==> src/rtl/gbc_mem_pkg.sv <==
// Shared constants for the GBC memory system: requester IDs and BRAM port widths.
package gbc_mem_pkg;

  localparam logic REQ_A = 1'b0;
  localparam logic REQ_B = 1'b1;

  localparam int unsigned BRAM_DATA_W = 8;
  localparam int unsigned BRAM_ADDR_W = 16;

  localparam logic [BRAM_ADDR_W-1:0] DEFAULT_OFFSET_MASK = 16'h00FF;

endpackage

==> src/rtl/gbc_bram_arbiter_rr_arb2.sv <==
// rr_arb2: two-way round-robin grant generator with last-grant register.
// prio_b_i forces B to win a tie regardless of the last grant.
module rr_arb2
  import gbc_mem_pkg::*;
(
  input  logic clk_i,
  input  logic reset_i,
  input  logic req_a_i,
  input  logic req_b_i,
  input  logic prio_b_i,
  output logic gnt_a_o,
  output logic gnt_b_o
);

  logic last_gnt_q, last_gnt_d;

  always_comb begin
    gnt_a_o    = 1'b0;
    gnt_b_o    = 1'b0;
    last_gnt_d = last_gnt_q;
    if (!reset_i) begin
      if (req_a_i && req_b_i) begin
        if (prio_b_i || (last_gnt_q == REQ_A)) gnt_b_o = 1'b1;
        else                                   gnt_a_o = 1'b1;
      end else begin
        gnt_a_o = req_a_i;
        gnt_b_o = req_b_i;
      end
    end
    if (gnt_a_o)      last_gnt_d = REQ_A;
    else if (gnt_b_o) last_gnt_d = REQ_B;
  end

  // Reset to B so that A wins the first tie.
  always_ff @(posedge clk_i) begin
    if (reset_i) last_gnt_q <= REQ_B;
    else         last_gnt_q <= last_gnt_d;
  end

endmodule

==> src/rtl/gbc_bram_arbiter.sv <==
// Two-requester arbiter for one single-port BRAM with tagged read-data return.
// Optional B burst lock with starvation limit: define GBC_BRAM_ARB_LOCK_EN.
module gbc_bram_arbiter
  import gbc_mem_pkg::*;
#(
  parameter logic [BRAM_ADDR_W-1:0] P_OFFSET_MASK = DEFAULT_OFFSET_MASK,
  parameter int unsigned            P_MAX_BURST   = 4
) (
  input  logic                   I_CLK,
  input  logic                   I_RESET,
  input  logic                   I_A_REQ,
  input  logic                   I_A_WE,
  input  logic [BRAM_ADDR_W-1:0] I_A_ADDR,
  input  logic [BRAM_DATA_W-1:0] I_A_WDATA,
  output logic                   O_A_GNT,
  output logic                   O_A_RVALID,
  output logic [BRAM_DATA_W-1:0] O_A_RDATA,
  input  logic                   I_B_REQ,
  input  logic                   I_B_WE,
  input  logic [BRAM_ADDR_W-1:0] I_B_ADDR,
  input  logic [BRAM_DATA_W-1:0] I_B_WDATA,
  output logic                   O_B_GNT,
  output logic                   O_B_RVALID,
  output logic [BRAM_DATA_W-1:0] O_B_RDATA,
`ifdef GBC_BRAM_ARB_LOCK_EN
  input  logic                   I_B_LOCK,
`endif
  output logic                   O_BRAM_EN,
  output logic                   O_BRAM_WE,
  output logic [BRAM_ADDR_W-1:0] O_BRAM_ADDR,
  output logic [BRAM_DATA_W-1:0] O_BRAM_DIN,
  input  logic [BRAM_DATA_W-1:0] I_BRAM_DOUT
);

  logic       a_gnt, b_gnt;
  logic       prio_b;
  logic [1:0] rd_tag_q, rd_tag_d;

`ifdef GBC_BRAM_ARB_LOCK_EN
  logic       lock_q, lock_d;
  logic [3:0] burst_cnt_q, burst_cnt_d;

  // Lock holds B's tie priority only until the burst budget is spent.
  assign prio_b = lock_q && (burst_cnt_q < 4'(P_MAX_BURST));

  always_comb begin
    lock_d      = lock_q;
    burst_cnt_d = burst_cnt_q;
    if (a_gnt) begin
      lock_d      = 1'b0;
      burst_cnt_d = 4'd0;
    end else if (b_gnt) begin
      if (!I_B_LOCK) begin
        lock_d      = 1'b0;
        burst_cnt_d = 4'd0;
      end else begin
        lock_d = 1'b1;
        if (I_A_REQ && (burst_cnt_q < 4'(P_MAX_BURST)))
          burst_cnt_d = burst_cnt_q + 4'd1;
      end
    end
  end

  always_ff @(posedge I_CLK) begin
    if (I_RESET) begin
      lock_q      <= 1'b0;
      burst_cnt_q <= 4'd0;
    end else begin
      lock_q      <= lock_d;
      burst_cnt_q <= burst_cnt_d;
    end
  end
`else
  assign prio_b = 1'b0;
`endif

  rr_arb2 u_rr_arb2 (
    .clk_i    (I_CLK),
    .reset_i  (I_RESET),
    .req_a_i  (I_A_REQ),
    .req_b_i  (I_B_REQ),
    .prio_b_i (prio_b),
    .gnt_a_o  (a_gnt),
    .gnt_b_o  (b_gnt)
  );

  assign O_A_GNT = a_gnt;
  assign O_B_GNT = b_gnt;

  always_comb begin
    O_BRAM_EN   = 1'b0;
    O_BRAM_WE   = 1'b0;
    O_BRAM_ADDR = '0;
    O_BRAM_DIN  = '0;
    if (a_gnt) begin
      O_BRAM_EN   = 1'b1;
      O_BRAM_WE   = I_A_WE;
      O_BRAM_ADDR = I_A_ADDR & P_OFFSET_MASK;
      O_BRAM_DIN  = I_A_WDATA;
    end else if (b_gnt) begin
      O_BRAM_EN   = 1'b1;
      O_BRAM_WE   = I_B_WE;
      O_BRAM_ADDR = I_B_ADDR & P_OFFSET_MASK;
      O_BRAM_DIN  = I_B_WDATA;
    end
  end

  assign rd_tag_d = {b_gnt & ~I_B_WE, a_gnt & ~I_A_WE};

  always_ff @(posedge I_CLK) begin
    if (I_RESET) rd_tag_q <= 2'b00;
    else         rd_tag_q <= rd_tag_d;
  end

  // Masking with I_RESET kills a read return that lands in a reset cycle.
  assign O_A_RVALID = rd_tag_q[0] & ~I_RESET;
  assign O_B_RVALID = rd_tag_q[1] & ~I_RESET;
  assign O_A_RDATA  = O_A_RVALID ? I_BRAM_DOUT : '0;
  assign O_B_RDATA  = O_B_RVALID ? I_BRAM_DOUT : '0;

endmodule
==> config.mk <==
export PLATFORM = asap7
export DESIGN_NAME = gbc_bram_arbiter
export DESIGN_NICKNAME = d
export VERILOG_FILES = /design/src/rtl/gbc_mem_pkg.sv /design/src/rtl/gbc_bram_arbiter_rr_arb2.sv /design/src/rtl/gbc_bram_arbiter.sv
export SDC_FILE = /design/constraint.sdc
export NUM_CORES = 1
export LEC_CHECK = 0
export ABC_AREA = 0
export BUFFER_PORTS_ARGS = -buffer_cell BUFx4_ASAP7_75t_R
export CORE_UTILIZATION = 34
export CORNER = BC
export DETAILED_ROUTE_END_ITERATION = 16
export PLACE_DENSITY = 0.91
export SLEW_MARGIN = 25
export SYNTH_ARGS = -nofsm -noshare
export SYNTH_HDL_FRONTEND = slang
export SYNTH_HIERARCHICAL = 1
export SYNTH_MINIMUM_KEEP_SIZE = 0
export SYNTH_SLANG_ARGS = --single-unit
export TNS_END_PERCENT = 5
==> constraint.sdc <==
# times in ps, capacitances in fF
create_clock -name I_CLK -period 190 [get_ports I_CLK]
set_input_delay 9.5 -clock I_CLK [delete_from_list [all_inputs] [get_ports I_CLK]]
set_output_delay 9.5 -clock I_CLK [all_outputs]
set_load 1 [all_outputs]
After elaboration in Yosys (flattened, before gate mapping)
Index checks and enable logic that the tools add are counted.

$add $sub $neg: 0. $mul: 0. Divide/modulo/power cells: 0. Magnitude comparators: 0. Eq/ne operators: 0. Shift operators: 0. Muxes and demuxes: 18. Bitwise gates (word level): 7. Reduce and logical (&&, ||, !) cells: 2.

Operators with widths (count): two-way mux 8 bit (6); two-way mux 1 bit (12); bitwise AND 1 bit (4); NOT 1 bit (3); nonzero test 2 bit (1); logical AND 1 bit (1).

Register bits after elaboration: 3. Latch bits: 0. Bits in writable memories: 0. Bits in read-only memories: 0. Input bits: 62. Memories kept: 0.

Longest topological paths before layout
Gate-level depths: netlist (run 1).

Depth in word-level cells: 5. Depth in mapped cells: 6. Depth with buffers taken out: 4.

By module
The synthesis (run 1) kept the hierarchy.

Modules (own cells, without submodules): gbc_bram_arbiter (instances 1, cells an instance 92, area each 9.652 um^2); rr_arb2 (instances 1, cells an instance 8, area each 0.962 um^2).

Worst setup path after synthesis (run 1)
OpenSTA, ideal clock, no wires.

Path type: reg2out. From: register u_rr_arb2.last_gnt_q. To: output port O_BRAM_ADDR[0]. Arrival time: 137.9 ps. Required time: 180.5 ps. Path slack: 42.6 ps. Stages on the path, launching flop included: 7. Path buffers: 2. Path through: DFFHQNx1 > OR2x2 > AOI211x1 > BUFx12f > BUFx12f > NAND2x1 > OAI21x1.

Elaborated cells on any way between the ends: 8. Those cells by class: 8 x mux.

RTL lines: from (decl) (line gbc_bram_arbiter_rr_arb2.sv:15) `logic last_gnt_q, last_gnt_d;`; from (signal assigned) (line gbc_bram_arbiter_rr_arb2.sv:37) `else last_gnt_q <= last_gnt_d;`; two-way mux 1 bit (line gbc_bram_arbiter_rr_arb2.sv:23) `if (prio_b_i || (last_gnt_q == REQ_A)) gnt_b_o = 1'b1;`; two-way mux 1 bit (line gbc_bram_arbiter_rr_arb2.sv:22) `if (req_a_i && req_b_i) begin`; two-way mux 1 bit (line gbc_bram_arbiter_rr_arb2.sv:21) `if (!reset_i) begin`; via O_A_GNT (line gbc_bram_arbiter.sv:15) `output logic O_A_GNT,`; two-way mux 8 bit (line gbc_bram_arbiter.sv:95) `if (a_gnt) begin`; to (decl) (line gbc_bram_arbiter.sv:30) `output logic [BRAM_ADDR_W-1:0] O_BRAM_ADDR,`.

The timed path passes the listed nets, and every way through them passes these cells.

Worst setup path in the final report (run 1)
From: register u_rr_arb2.last_gnt_q. To: output port O_BRAM_DIN[5].

Word-level cells in the longest chain between the ends: 5. Elaborated cells on any way between the ends: 8. Those cells by class: 8 x mux.

Ends and longest elaborated chain: two-way mux 1 bit (line gbc_bram_arbiter_rr_arb2.sv:23); two-way mux 1 bit (line gbc_bram_arbiter_rr_arb2.sv:22); two-way mux 1 bit (line gbc_bram_arbiter_rr_arb2.sv:21); two-way mux 8 bit (line gbc_bram_arbiter.sv:100) `end else if (b_gnt) begin`; two-way mux 8 bit * (line gbc_bram_arbiter.sv:95); to (decl) (line gbc_bram_arbiter.sv:31) `output logic [BRAM_DATA_W-1:0] O_BRAM_DIN,`.

Mark *: on every way between the ends. The rest lies on a longest branch, timed or not.

==> summary by stage, run 1 <==
Logic synthesis
The most frequently used flop master after synthesis is DFFHQNx1_ASAP7_75t_R. The share of synthesized area in the top cell type comes to 27.2%. For this run, the number of Yosys warnings is 33. The synthesized area is 10.6 um2. Synthesis produced 100 cells. In the post-synthesis netlist, the cell with the most instances is NAND2x1_ASAP7_75t_R. The post-synthesis area per instance is 0.106 um2. After synthesis, flip-flops and latches occupy 8.24% of the total area. The number of register bits inferred by synthesis is 3.

By count the netlist is led by NAND2x1_ASAP7_75t_R, OAI21x1_ASAP7_75t_R, AND2x2_ASAP7_75t_R. For this run, asynchronously set or reset flops after synthesis account for 0%. The synthesized design spends more area on one cell type than any other, namely NAND2x1_ASAP7_75t_R. The number of different library cells in the post-synthesis netlist is 17. Ranked by total cell area, the synthesized netlist is headed by NAND2x1_ASAP7_75t_R, OAI21x1_ASAP7_75t_R, AND2x2_ASAP7_75t_R, BUFx12f_ASAP7_75t_R, DFFHQNx1_ASAP7_75t_R.

Critical path
The worst reg2reg path depth is 5. The reg-to-reg critical path startpoint is u_rr_arb2/last_gnt_q. In this design, the stage delay of the slowest critical-path cell is 38 ps. The worst setup path is captured at an output pin.

The critical-path maximum fanout is 6. The largest individual stage delay along the critical path comes from the cell DFFHQNx1_ASAP7_75t_R. The category of cells accounting for the largest share of critical-path delay is buffers and inverters. The signal on the critical path passes through OR2x2, AOI211x1, BUFx6f, BUFx4f, NAND2x1, OAI21x1, BUFx4.

The critical path in this run is classified as flop to output pin. The number of stages on the worst setup path is 7. The worst setup path is launched from a flop. The data required time of the worst path is 181 ps. The slack of the worst reg-to-reg path is 49 ps. The buffering stage count on the worst path with inverters included is 3. The capture point of the critical path is O_BRAM_DIN[5]. The most critical setup path has its startpoint at u_rr_arb2/last_gnt_q. The endpoint identified for the worst register-to-register timing path is rd_tag_q[0]. The worst endpoint data arrival time is 179 ps.

Timing
The final-report setup violation count is 0. The worst-case headroom to the max-slew limit is 85.8%. After layout, the minimum clock period comes to 188 ps. The measured slew at the worst slew-check pin is 45.3 ps.

In the post-route analysis, the smallest setup slack over all paths is 1.97 ps. The count of final hold-check violations is 0. The top achievable clock speed is 5320 MHz. Setup repair after global routing could not meet its margin everywhere. Across the routed clock network, the largest skew measured is 0.886 ps.

The number of max-slew violations in the final report is 0. Summed over all failing endpoints, the final setup total negative slack is 0 ps. The period utilization is 99.0%.

Route
Across all layers, the routed design uses 1192 vias. The number of DRC violations after detailed routing is 0. For this block, wires on M2 add up to 101 um.

The sum of routed wire length over all layers is 370 um. The via count normalized by instance count is 5.25. Wire segments on M4 add up to 30 um in the final route.

The wire length on M3 is 174 um. The routed wire length per instance is 1.63 um. The remaining antenna violation count after routing is 0. In this run, the number of DRC markers left after iteration 0 of detailed routing was 18.

The pre-antenna-repair detailed-routing pass consisted of 4 iterations.

Cells and area
The post-route core utilization is 69.6%. In the final design database the tool counted 250 nets. The number of antenna diodes in the final layout is 0. The area growth from synthesis to layout is 95.1%. Cells with a size suffix above 1 make up 67.9% of the layout. The filler cell count in the final layout is 176.

Power and ir drop
Net switching is 32.9% of the power. Combinational cells account for 62.9% of the total power. For this design the static power due to leakage is 15.2 nW.

Of the total power, the clock network draws 22.5%. The share of total power in sequential cells is 14.6%. The total power is 177 uW. IR analysis of the VDD net gives a maximum drop of 0.00412 V. The power per unit of standard cell area is 8530 mW/mm2.

The design internal power is 118 uW. In this run the power spent charging and discharging nets is 58.0 uW.

Floorplanning
The placement row count is 20. The initial utilization of the core area, before any placement, comes to 35.7%. The die is 7.59 um wide. The height of the die is 7.59 um. The region available for standard cell placement spans 29.7 um2. The overall die area is 57.6 um2. The I/O pin count is 108.

Run status
The flow ran to the end, and the final reports show no timing, DRC or antenna violations.

Clock network
In this run the deepest clock path goes through 2 buffers. In this run, CTS created clock tree buffers numbering 3. At the later pin of the worst-skew pair, clock insertion delay measures 25 ps. The clock tree root driver cell is BUFx2_ASAP7_75t_R. The H-tree depth is 1. The CTS tree is done.

The number of hold buffers added after CTS was 0. The total number of clock tree sinks is 3. Clock-pin slew was measured on the worst setup and hold paths at 7 ps.

Placed design
Routability-driven placement finished with a final weighted congestion of 0.496. Before CTS, the worst setup slack after placement is 19.4 ps. The sum of net half-perimeters after detailed placement is 309 um. During placement, the flow inserted port buffers numbering 83.

Hold path
The path class of the lowest-slack min-delay path is primary input to flop.

Global route
Global routing used 7.48% of the available tracks. The wire length of the first global-routing pass is 559 um. The pin count of the biggest net entering global routing is 26. The via count of the first global-routing pass is 1314. For this run the aggregate overflow at the end of global routing stands at 0.

Job
The number of max-capacitance violations reported is 0.
[flip-flops by register name, indices dropped and copies added (netlist names)]
| register | cells |
|---|---|
| u_rr_arb2/last_gnt_q | 1 |
| rd_tag_q | 2 |
[layout by cell type, fill, tap and decap left out]
cell / Yosys / routed
BUFx4_ASAP7_75t_R: 0 / 82
NAND2x1_ASAP7_75t_R: 33 / 21
OAI21x1_ASAP7_75t_R: 17 / 17
AND2x2_ASAP7_75t_R: 16 / 16
NAND2x2_ASAP7_75t_R: 1 / 13
TIELOx1_ASAP7_75t_R: 1 / 9
INVx1_ASAP7_75t_R: 6 / 6
BUFx2_ASAP7_75t_R: 8 / 4
BUFx4f_ASAP7_75t_R: 0 / 3
DFFHQNx1_ASAP7_75t_R: 3 / 3
NOR2x1_ASAP7_75t_R: 2 / 2
OR2x2_ASAP7_75t_R: 2 / 2
OA211x2_ASAP7_75t_R: 1 / 2
BUFx12f_ASAP7_75t_R: 4 / 2
AND3x4_ASAP7_75t_R: 1 / 1
AND3x1_ASAP7_75t_R: 1 / 1
BUFx6f_ASAP7_75t_R: 2 / 1
AOI211x1_ASAP7_75t_R: 1 / 1
AO221x2_ASAP7_75t_R: 1 / 1
[tightest hold or removal path, stage by stage]
cell                delay [ps]
BUFx4_ASAP7_75t_R           15
INVx1_ASAP7_75t_R            5
AND3x1_ASAP7_75t_R          11
[cell families (layout without fill, tap and decap cells)]
kind of cell / after synthesis / in the layout / share of synthesized area (%)
simple gates: 56 / 56 / 47.8
flops: 3 / 3 / 8.24
compound gates: 20 / 21 / 22.9
other cells: 1 / 9 / 0.412
buf+inv: 20 / 98 / 20.6
[power groups by stage]
stage,Combinational (mW),Clock (mW),Sequential [mW]
2_1_floorplan,0.0503,0,0.0261
3_3_place_gp,0.0979,0,0.0261
3_5_place_dp,0.0991,0,0.0261
4_1_cts,0.101,0.0401,0.0257
5_1_grt,0.115,0.0425,0.0257
6_report,0.111,0.0397,0.0257
[layer usage]
layer | GRT usage [%] | vias up | share of wire [%]
M1 | - | 472 | -
M2 | 11.8 | 546 | 27
M3 | 14.8 | 104 | 47
M4 | 2.92 | 70 | 8.1
M5 | 7.64 | 0 | 17
M6 | 0 | 0 | 0
M7 | 0 | - | 0
[area by class of cell]
class                   count  area, um2  area share, %
repair buffers             88       9.39           45.4
multi-input cells          77       8.33           40.2
well taps                  40       1.17           5.63
flip-flops and latches      3      0.875           4.23
tie cells                   9      0.394           1.90
clock buffers               4      0.292           1.41
inverters                   6      0.262           1.27
[worst min-delay path by stage]
stage | startpoint | endpoint | slack, ps | depth (start not counted)
2_1_floorplan | I_B_WE | rd_tag_q[1] | 14 | 2
3_3_place_gp | I_B_WE | rd_tag_q[1] | 32 | 3
3_5_place_dp | I_B_WE | rd_tag_q[1] | 33 | 3
4_1_cts | I_B_WE | rd_tag_q[1] | 6 | 3
5_1_grt | I_B_WE | rd_tag_q[1] | 5 | 3
6_report | I_B_WE | rd_tag_q[1] | 6 | 3
[what timing repair did]
item                       CTS  global route
cloned                       1             2
setup buffers                0             1
gates resized for setup      3            18
setup endpoints to repair   17            17
pin swaps                    1             6
[metrics by stage]
stage | std cells | area [um2] | hold WS, ps
final | 227 | 20.7 | 5.82
after CTS | 224 | 19.4 | 5.80
after floorplan | 108 | 11.0 | 14.1
after global placement | 219 | 18.9 | 31.8
after detailed placement | 219 | 18.9 | 32.7
after global routing | 227 | 20.7 | 5.01
Power figures use the tool's default switching activity.
==> run 2, diff against run 1 <==
- GPL_TIMING_DRIVEN: default -> 0
==> run 2 against run 1 <==
The flow now finishes with violations (setup timing). Power grew 11%. Worst hold slack gained 0.62 ps. Clock power shrank 1%. Critical path depth is the same. Via count grew 1.4%. Final cell count grew 6.6%. Die area is the same. Setup slack lost 2.7 ps. Maximum frequency shrank 1.4%. Wire length grew 4.6%. Critical path type unchanged. Largest cell class unchanged. Largest power group unchanged. Highest routed layer unchanged.
==> summary by stage, run 2 (same netlist as run 1, synthesis figures left out) <==
Run status
The flow ran to the end, but the final reports show violations. The checks that failed: setup timing.

Timing
The worst setup slack after layout is -0.732 ps. For the pin with the worst max-slew slack, the measured transition is 40.0 ps. The worst-case headroom to the max-slew limit is 87.5%. Timing would allow up to 5240 MHz. Setup repair after global routing could not meet its margin everywhere. The period utilization is 100%.

The final-report setup violation count is 1. The count of final hold-check violations is 0. On the final layout, the worst clock skew is 0.844 ps. After layout, the minimum clock period comes to 191 ps. The number of max-slew violations in the final report came to 0.

Critical path
The stage delay of the slowest cell on the critical path is 37 ps. The largest individual stage delay along the critical path comes from the cell DFFHQNx1_ASAP7_75t_R. The critical setup path kind is flop to output pin.

The data required time of the worst path is 181 ps. The critical-path maximum fanout is 10. The worst endpoint data arrival time is 181 ps. STA classifies the critical path endpoint as an output pin. Together, buffers and inverters on the worst path number 3. Walking the worst path, the cells encountered are OR2x2, OA211x2, BUFx6f, BUFx12f, NAND2x1, OAI21x1, BUFx4f. Broken down by cell family, the worst path's largest delay share belongs to buffers and inverters. The startpoint type of the worst setup path is a flop.

Global route
Entering global routing, the biggest net connects 11 pins. The via count of the first global-routing pass came to 1309. The overall global routing resource usage is 7.71%. The wire length of the first global-routing pass is 580 um. The remaining global-route overflow is 0.

Cells and area
The area growth from synthesis to layout is 117%. The largest registers in the layout are rd_tag_q x2, u_rr_arb2/last_gnt_q x1. The register with the most flip-flops in the layout has 2 of them. The post-route core utilization is 77.6%.

The share of cells above drive strength 1 is 71.8%. The library cells used most frequently in the layout, excluding fill and tap cells, are BUFx4_ASAP7_75t_R, NAND2x1_ASAP7_75t_R, OAI21x1_ASAP7_75t_R, BUFx4f_ASAP7_75t_R. The final non-filler cell total is 242.

The commonest non-fill, non-tap cell in the layout is BUFx4_ASAP7_75t_R. The number of inserted diodes is 0. The register with the most flip-flops is rd_tag_q. In the final design database the tool counted 265 nets.

Clock network
The CTS tree is done. The clock tree root driver cell is BUFx2_ASAP7_75t_R. For the worst-skew pair, the clock arrives at the later sink with an insertion delay of 25 ps. Clock tree synthesis inserted a total of 3 buffers. After clock tree synthesis, the clock-pin slew on the worst setup and hold paths is 7 ps. In this run the number of H-tree levels came out at 1. The clock drives 3 sinks. The clock passes through at most 2 buffers.

Route
The number of DRC violations after detailed routing is 0. The routed layout has 1209 vias. After detailed routing, the total wire length is 387 um. The detailed router put a total of 103 um of wire on M2. In the routed layout, each cell is associated on average with a via count of 5.00. The number of search-and-repair iterations in the first detailed-routing pass is 2. The remaining antenna violation count after routing is 0. The routed length on M4 is 29 um.

The wire length on M3 is 204 um. The number of DRC markers in iteration 0 is 19. After detailed routing, the average wire length per cell comes to 1.60 um.

Power and ir drop
For this design the ratio of total power to cell area is 8460 mW/mm2. Summed over all cells, the static leakage comes to 17.9 nW. The worst-case IR drop observed on VDD is 0.00432 V.

Job
The number of max-capacitance violations reported is 0.

Floorplanning
Once the floorplan was initialized, standard cells occupied 35.7% of the core. The placement row count is 20. The height of the die is 7.59 um. The die is 7.59 um wide.

After floorplanning, the core was sized to cover 29.7 um2. The overall die area is 57.6 um2. The I/O pin count is 108.

Placed design
The sum of net half-perimeters after detailed placement is 327 um. The placer's final routability congestion estimate is 0.516. Counting tap cells, the placed design contains a total of 231 instances. The number of buffers inserted by port buffering is 83.

Hold path
The path class of the lowest-slack min-delay path is primary input to flop.
-- run 2: worst paths after layout --
| kind | end | depth (start not counted) | slack [ps] | from |
|---|---|---|---|---|
| max | O_BRAM_ADDR[1] | 7 | -0.7 | u_rr_arb2/last_gnt_q |
| min | rd_tag_q[1] | 3 | 6 | I_B_WE |
| max reg2reg | rd_tag_q[0] | 5 | 42 | u_rr_arb2/last_gnt_q |
| min reg2reg | u_rr_arb2/last_gnt_q | 2 | 52 | u_rr_arb2/last_gnt_q |
-- run 2: area by class of cell --
| cell class | instances | area [um2] |
|---|---|---|
| Timing Repair Buffer | 92 | 10.2 |
| Multi-Input combinational cell | 76 | 8.38 |
| Fill cell | 148 | 6.66 |
| Buffer | 12 | 1.49 |
| Tap cell | 40 | 1.17 |
| Sequential cell | 3 | 0.875 |
| Tie cell | 9 | 0.394 |
| Clock buffer | 4 | 0.292 |
| Inverter | 6 | 0.262 |
-- run 2: report_power, final --
| group | switching (mW) | internal (mW) |
|---|---|---|
| Clock | 0.0119 | 0.0274 |
| Sequential | 0.000486 | 0.0252 |
| Combinational | 0.0508 | 0.0795 |
| Total | 0.0632 | 0.132 |
-- run 2: stage by stage --
step / TNS [ps] / area (um2) / power (mW) / hold WS (ps) / worst slack, ps
3_3_place_gp: 0 / 20.6 / 0.138 / 32.0 / 20.6
2_1_floorplan: 0 / 11.0 / 0.0764 / 14.1 / 42.6
5_1_grt: -65.9 / 23.1 / 0.201 / 6.85 / -5.76
6_report: -0.732 / 23.1 / 0.195 / 6.44 / -0.732
3_5_place_dp: 0 / 20.6 / 0.139 / 32.6 / 20.2
4_1_cts: -24.0 / 21.5 / 0.184 / 6.44 / -2.96
-- run 2: routing by layer --
layer / global-route usage (%) / part of all wire (%)
M2: 11.6 / 27
M3: 17.9 / 53
M4: 2.92 / 7.5
M5: 5.02 / 13
M6: 0 / 0
M7: 0 / 0
-- run 2: worst min-delay path, cell delays in order --
cell                delay [ps]
BUFx4_ASAP7_75t_R           15
INVx1_ASAP7_75t_R            5
AND3x1_ASAP7_75t_R          12
-- run 2: what timing repair did --
item,CTS,global route
hold buffers,0,0
hold endpoints to repair,0,0
setup endpoints to repair,12,17
gates resized for setup,2,38
pin swaps,2,17
setup buffers,5,2
gates cloned,0,2
==> run 3, diff against run 2 <==
- CORE_ASPECT_RATIO: default -> 1.4
- RECOVER_POWER: default -> 100
==> run 3 against run 2 <==
The run still ends with setup timing unresolved. Setup slack lost 3.7 ps. Clock-buffer cell count did not move. Combinational power about the same.
==> summary by stage, run 3 (same netlist as run 1, synthesis figures left out) <==
Run status
The run finished, with violations left. The final reports fail on setup timing.

Cells and area
The filler cell count in the final layout is 151. The repair_antennas step left the layout with diodes totalling 0. The area growth from synthesis to layout is 120%. The largest registers in the layout are rd_tag_q x2, u_rr_arb2/last_gnt_q x1.

Of the cells placed in the final design, the portion with a size suffix greater than 1 is 72.0%. At the end of the flow, the number of nets in the layout was 263. Leaving out fill and tap cells, the most frequent cell in the layout is BUFx4_ASAP7_75t_R.

In the layout the commonest cells are BUFx4_ASAP7_75t_R, NAND2x2_ASAP7_75t_R, OAI21x1_ASAP7_75t_R, NAND2x1_ASAP7_75t_R, AND2x2_ASAP7_75t_R. The flip-flop count of the largest register after layout is 2. The post-route core utilization is 77.5%. The register with the most flip-flops is rd_tag_q.

Global route
Summed over all layers, the global routing overflow is 0. M3 is the most crowded layer. The M4 track demand over resource is 6.84%. The global routing usage on M2 is 13.7%.

Entering global routing, the biggest net connects 11 pins. Global routing used 8.34% of the available tracks across all layers. The via count of the first global-routing pass is 1218. The M3 track demand over resource is 16.8%.

The first global-routing pass estimated 604 um of wire.

Clock network
The count of hold buffers inserted by post-cts repair is 0. The clock tree root driver cell is BUFx2_ASAP7_75t_R. TritonCTS built the clock tree. The maximum count of clock buffers along a single path is 2. The clock insertion delay at the later pin of the skew report is 25 ps. The total number of clock tree sinks is 3. Clock-pin slew was measured on the worst setup and hold paths at 7 ps. Clock tree synthesis inserted a total of 3 buffers.

The H-tree depth is 1.

Timing
For the final routed database, the setup TNS stands at -47.1 ps. The top achievable clock speed is 5140 MHz. For the final database, setup skew stands at 0.575 ps.

The worst-case headroom to the max-slew limit is 87.4%. The number of max-slew violations in the final report was 0. The measured slew at the worst slew-check pin is 40.2 ps. The count of final hold-check violations was 0. The worst setup slack after layout is -4.46 ps.

The worst path uses 102% of the clock period. Setup repair after global routing could not meet its margin everywhere. The final-report setup violation count is 16. Across all hold checks on the routed design, the worst slack comes to 4.87 ps. The routed design could run at a clock period as short as 194 ps.

Critical path
The stage delay of the slowest cell on the critical path is 38 ps. For the worst flop-to-flop path, the logic depth is 5. In this run the worst path has a maximum fanout of 8. The data required time of the worst path is 181 ps. The worst setup path is captured at an output pin.

Data on the critical path arrives at its endpoint at 185 ps. The critical setup path kind is flop to output pin. The standard cell with the maximum stage delay on the critical path is DFFHQNx1_ASAP7_75t_R.

The slack of the worst reg-to-reg path is 37 ps. The startpoint type of the worst setup path is a flop. The critical path goes through OR2x2, AOI211x1, BUFx12, BUFx12f, NAND2x2, OAI21x1, BUFx4.

Floorplanning
The die covers 57.9 um2. The I/O pin count is 108. After floorplanning, the core was divided into 24 placement rows. The floorplan step set the die height to 8.61 um. The die extent in x is 6.72 um.

The standard cell core area is 30.1 um2. The initial utilization of the core area, before any placement, comes to 35.3%.

Job
The tool flagged a number of max-cap violations equal to 0.

Route
The routed wire length per instance is 1.56 um. For this run, design rule violations remaining after detail routing come to 0. Dividing the detail-routed via count by the number of cells gives 4.89. The first routing iteration left 22 violations. The remaining antenna violation count after routing is 0. Summed over all layers, the routed wires come to 386 um. Across all layers, the routed design uses 1212 vias. The first detailed-routing pass took 2 iterations.

Power and ir drop
Summed over all cells, the static leakage comes to 18.0 nW. Of the total power, the clock network draws 20.3%. Net switching is 32.4% of the power. For this design the ratio of total power to cell area is 8400 mW/mm2. The net switching power figure is 63.5 uW. Sequential cells burn 13.1% of the power. The total power is 196 uW. The design internal power is 132 uW. The largest voltage drop on the vdd net is 0.00265 V. The proportion of power drawn by combinational gates is 66.5%.

Hold path
The path class of the lowest-slack min-delay path is primary input to flop. The number of stages on the worst hold path is 3.

Placed design
Before CTS, the worst setup slack after placement is 17.3 ps. At the end of routability-driven placement, the weighted congestion stood at 0.536. The sum of net half-perimeters after detailed placement is 338 um.

The number of buffers inserted by port buffering is 83.
-- run 3: cell types whose count changed in the layout (fill, tap and decap cells not counted) --
cell | previous run | this run
BUFx4_ASAP7_75t_R | 67 | 70
BUFx4f_ASAP7_75t_R | 17 | 14
BUFx6f_ASAP7_75t_R | 4 | 1
BUFx12f_ASAP7_75t_R | 5 | 7
BUFx3_ASAP7_75t_R | 2 | 1
NAND2x1_ASAP7_75t_R | 18 | 17
NAND2x2_ASAP7_75t_R | 16 | 17
-- run 3: critical path: cells and delay by family, from the launching register on --
family          cells  cell delay, ps
compound gates      2              27
buf+inv             3              64
flops               1              38
simple gates        2              27
-- run 3: worst paths after layout --
| check | startpoint | endpoint |
|---|---|---|
| setup / recovery | u_rr_arb2/last_gnt_q | O_BRAM_ADDR[5] |
| hold / removal | I_B_WE | rd_tag_q[1] |
| setup reg to reg | u_rr_arb2/last_gnt_q | rd_tag_q[0] |
| hold reg to reg | u_rr_arb2/last_gnt_q | u_rr_arb2/last_gnt_q |
-- run 3: metrics by stage --
step | std cells | instance area [um2]
2_1_floorplan | 108 | 11.0
3_3_place_gp | 239 | 20.8
3_5_place_dp | 239 | 20.8
4_1_cts | 248 | 23.0
5_1_grt | 248 | 23.3
6_report | 248 | 23.3
-- run 3: layer usage --
metal | routed length (um) | vias up
M4 | 70 | 40
M5 | 25 | 0
M6 | 0 | 0
M2 | 106 | 563
M1 | - | 495
M3 | 184 | 114
M7 | 0 | -
-- run 3: area by class of cell --
cell class / count / area, um2 / area share [%]
clock buffer: 4 / 0.292 / 1.25
inverter: 6 / 0.262 / 1.13
sequential: 3 / 0.875 / 3.75
multi-input combinational: 76 / 8.44 / 36.2
tap: 48 / 1.40 / 6.00
tie: 9 / 0.394 / 1.69
buffer: 13 / 1.75 / 7.50
timing repair buffer: 89 / 9.91 / 42.5
-- run 3: power groups by stage --
stage / clock network [mW] / logic [mW] / registers, mW
floorplan: 0 / 0.0503 / 0.0261
global placement: 0 / 0.112 / 0.0261
detailed placement: 0 / 0.113 / 0.0262
CTS: 0.0401 / 0.128 / 0.0257
global route: 0.0416 / 0.135 / 0.0258
finish: 0.0398 / 0.130 / 0.0257
-- run 3: timing repair --
item | in CTS | in global routing
gates resized for setup | 31 | 8
setup endpoints to repair | 12 | 18
gates cloned | 2 | 0
setup buffers | 4 | 0
pin swaps | 13 | 7
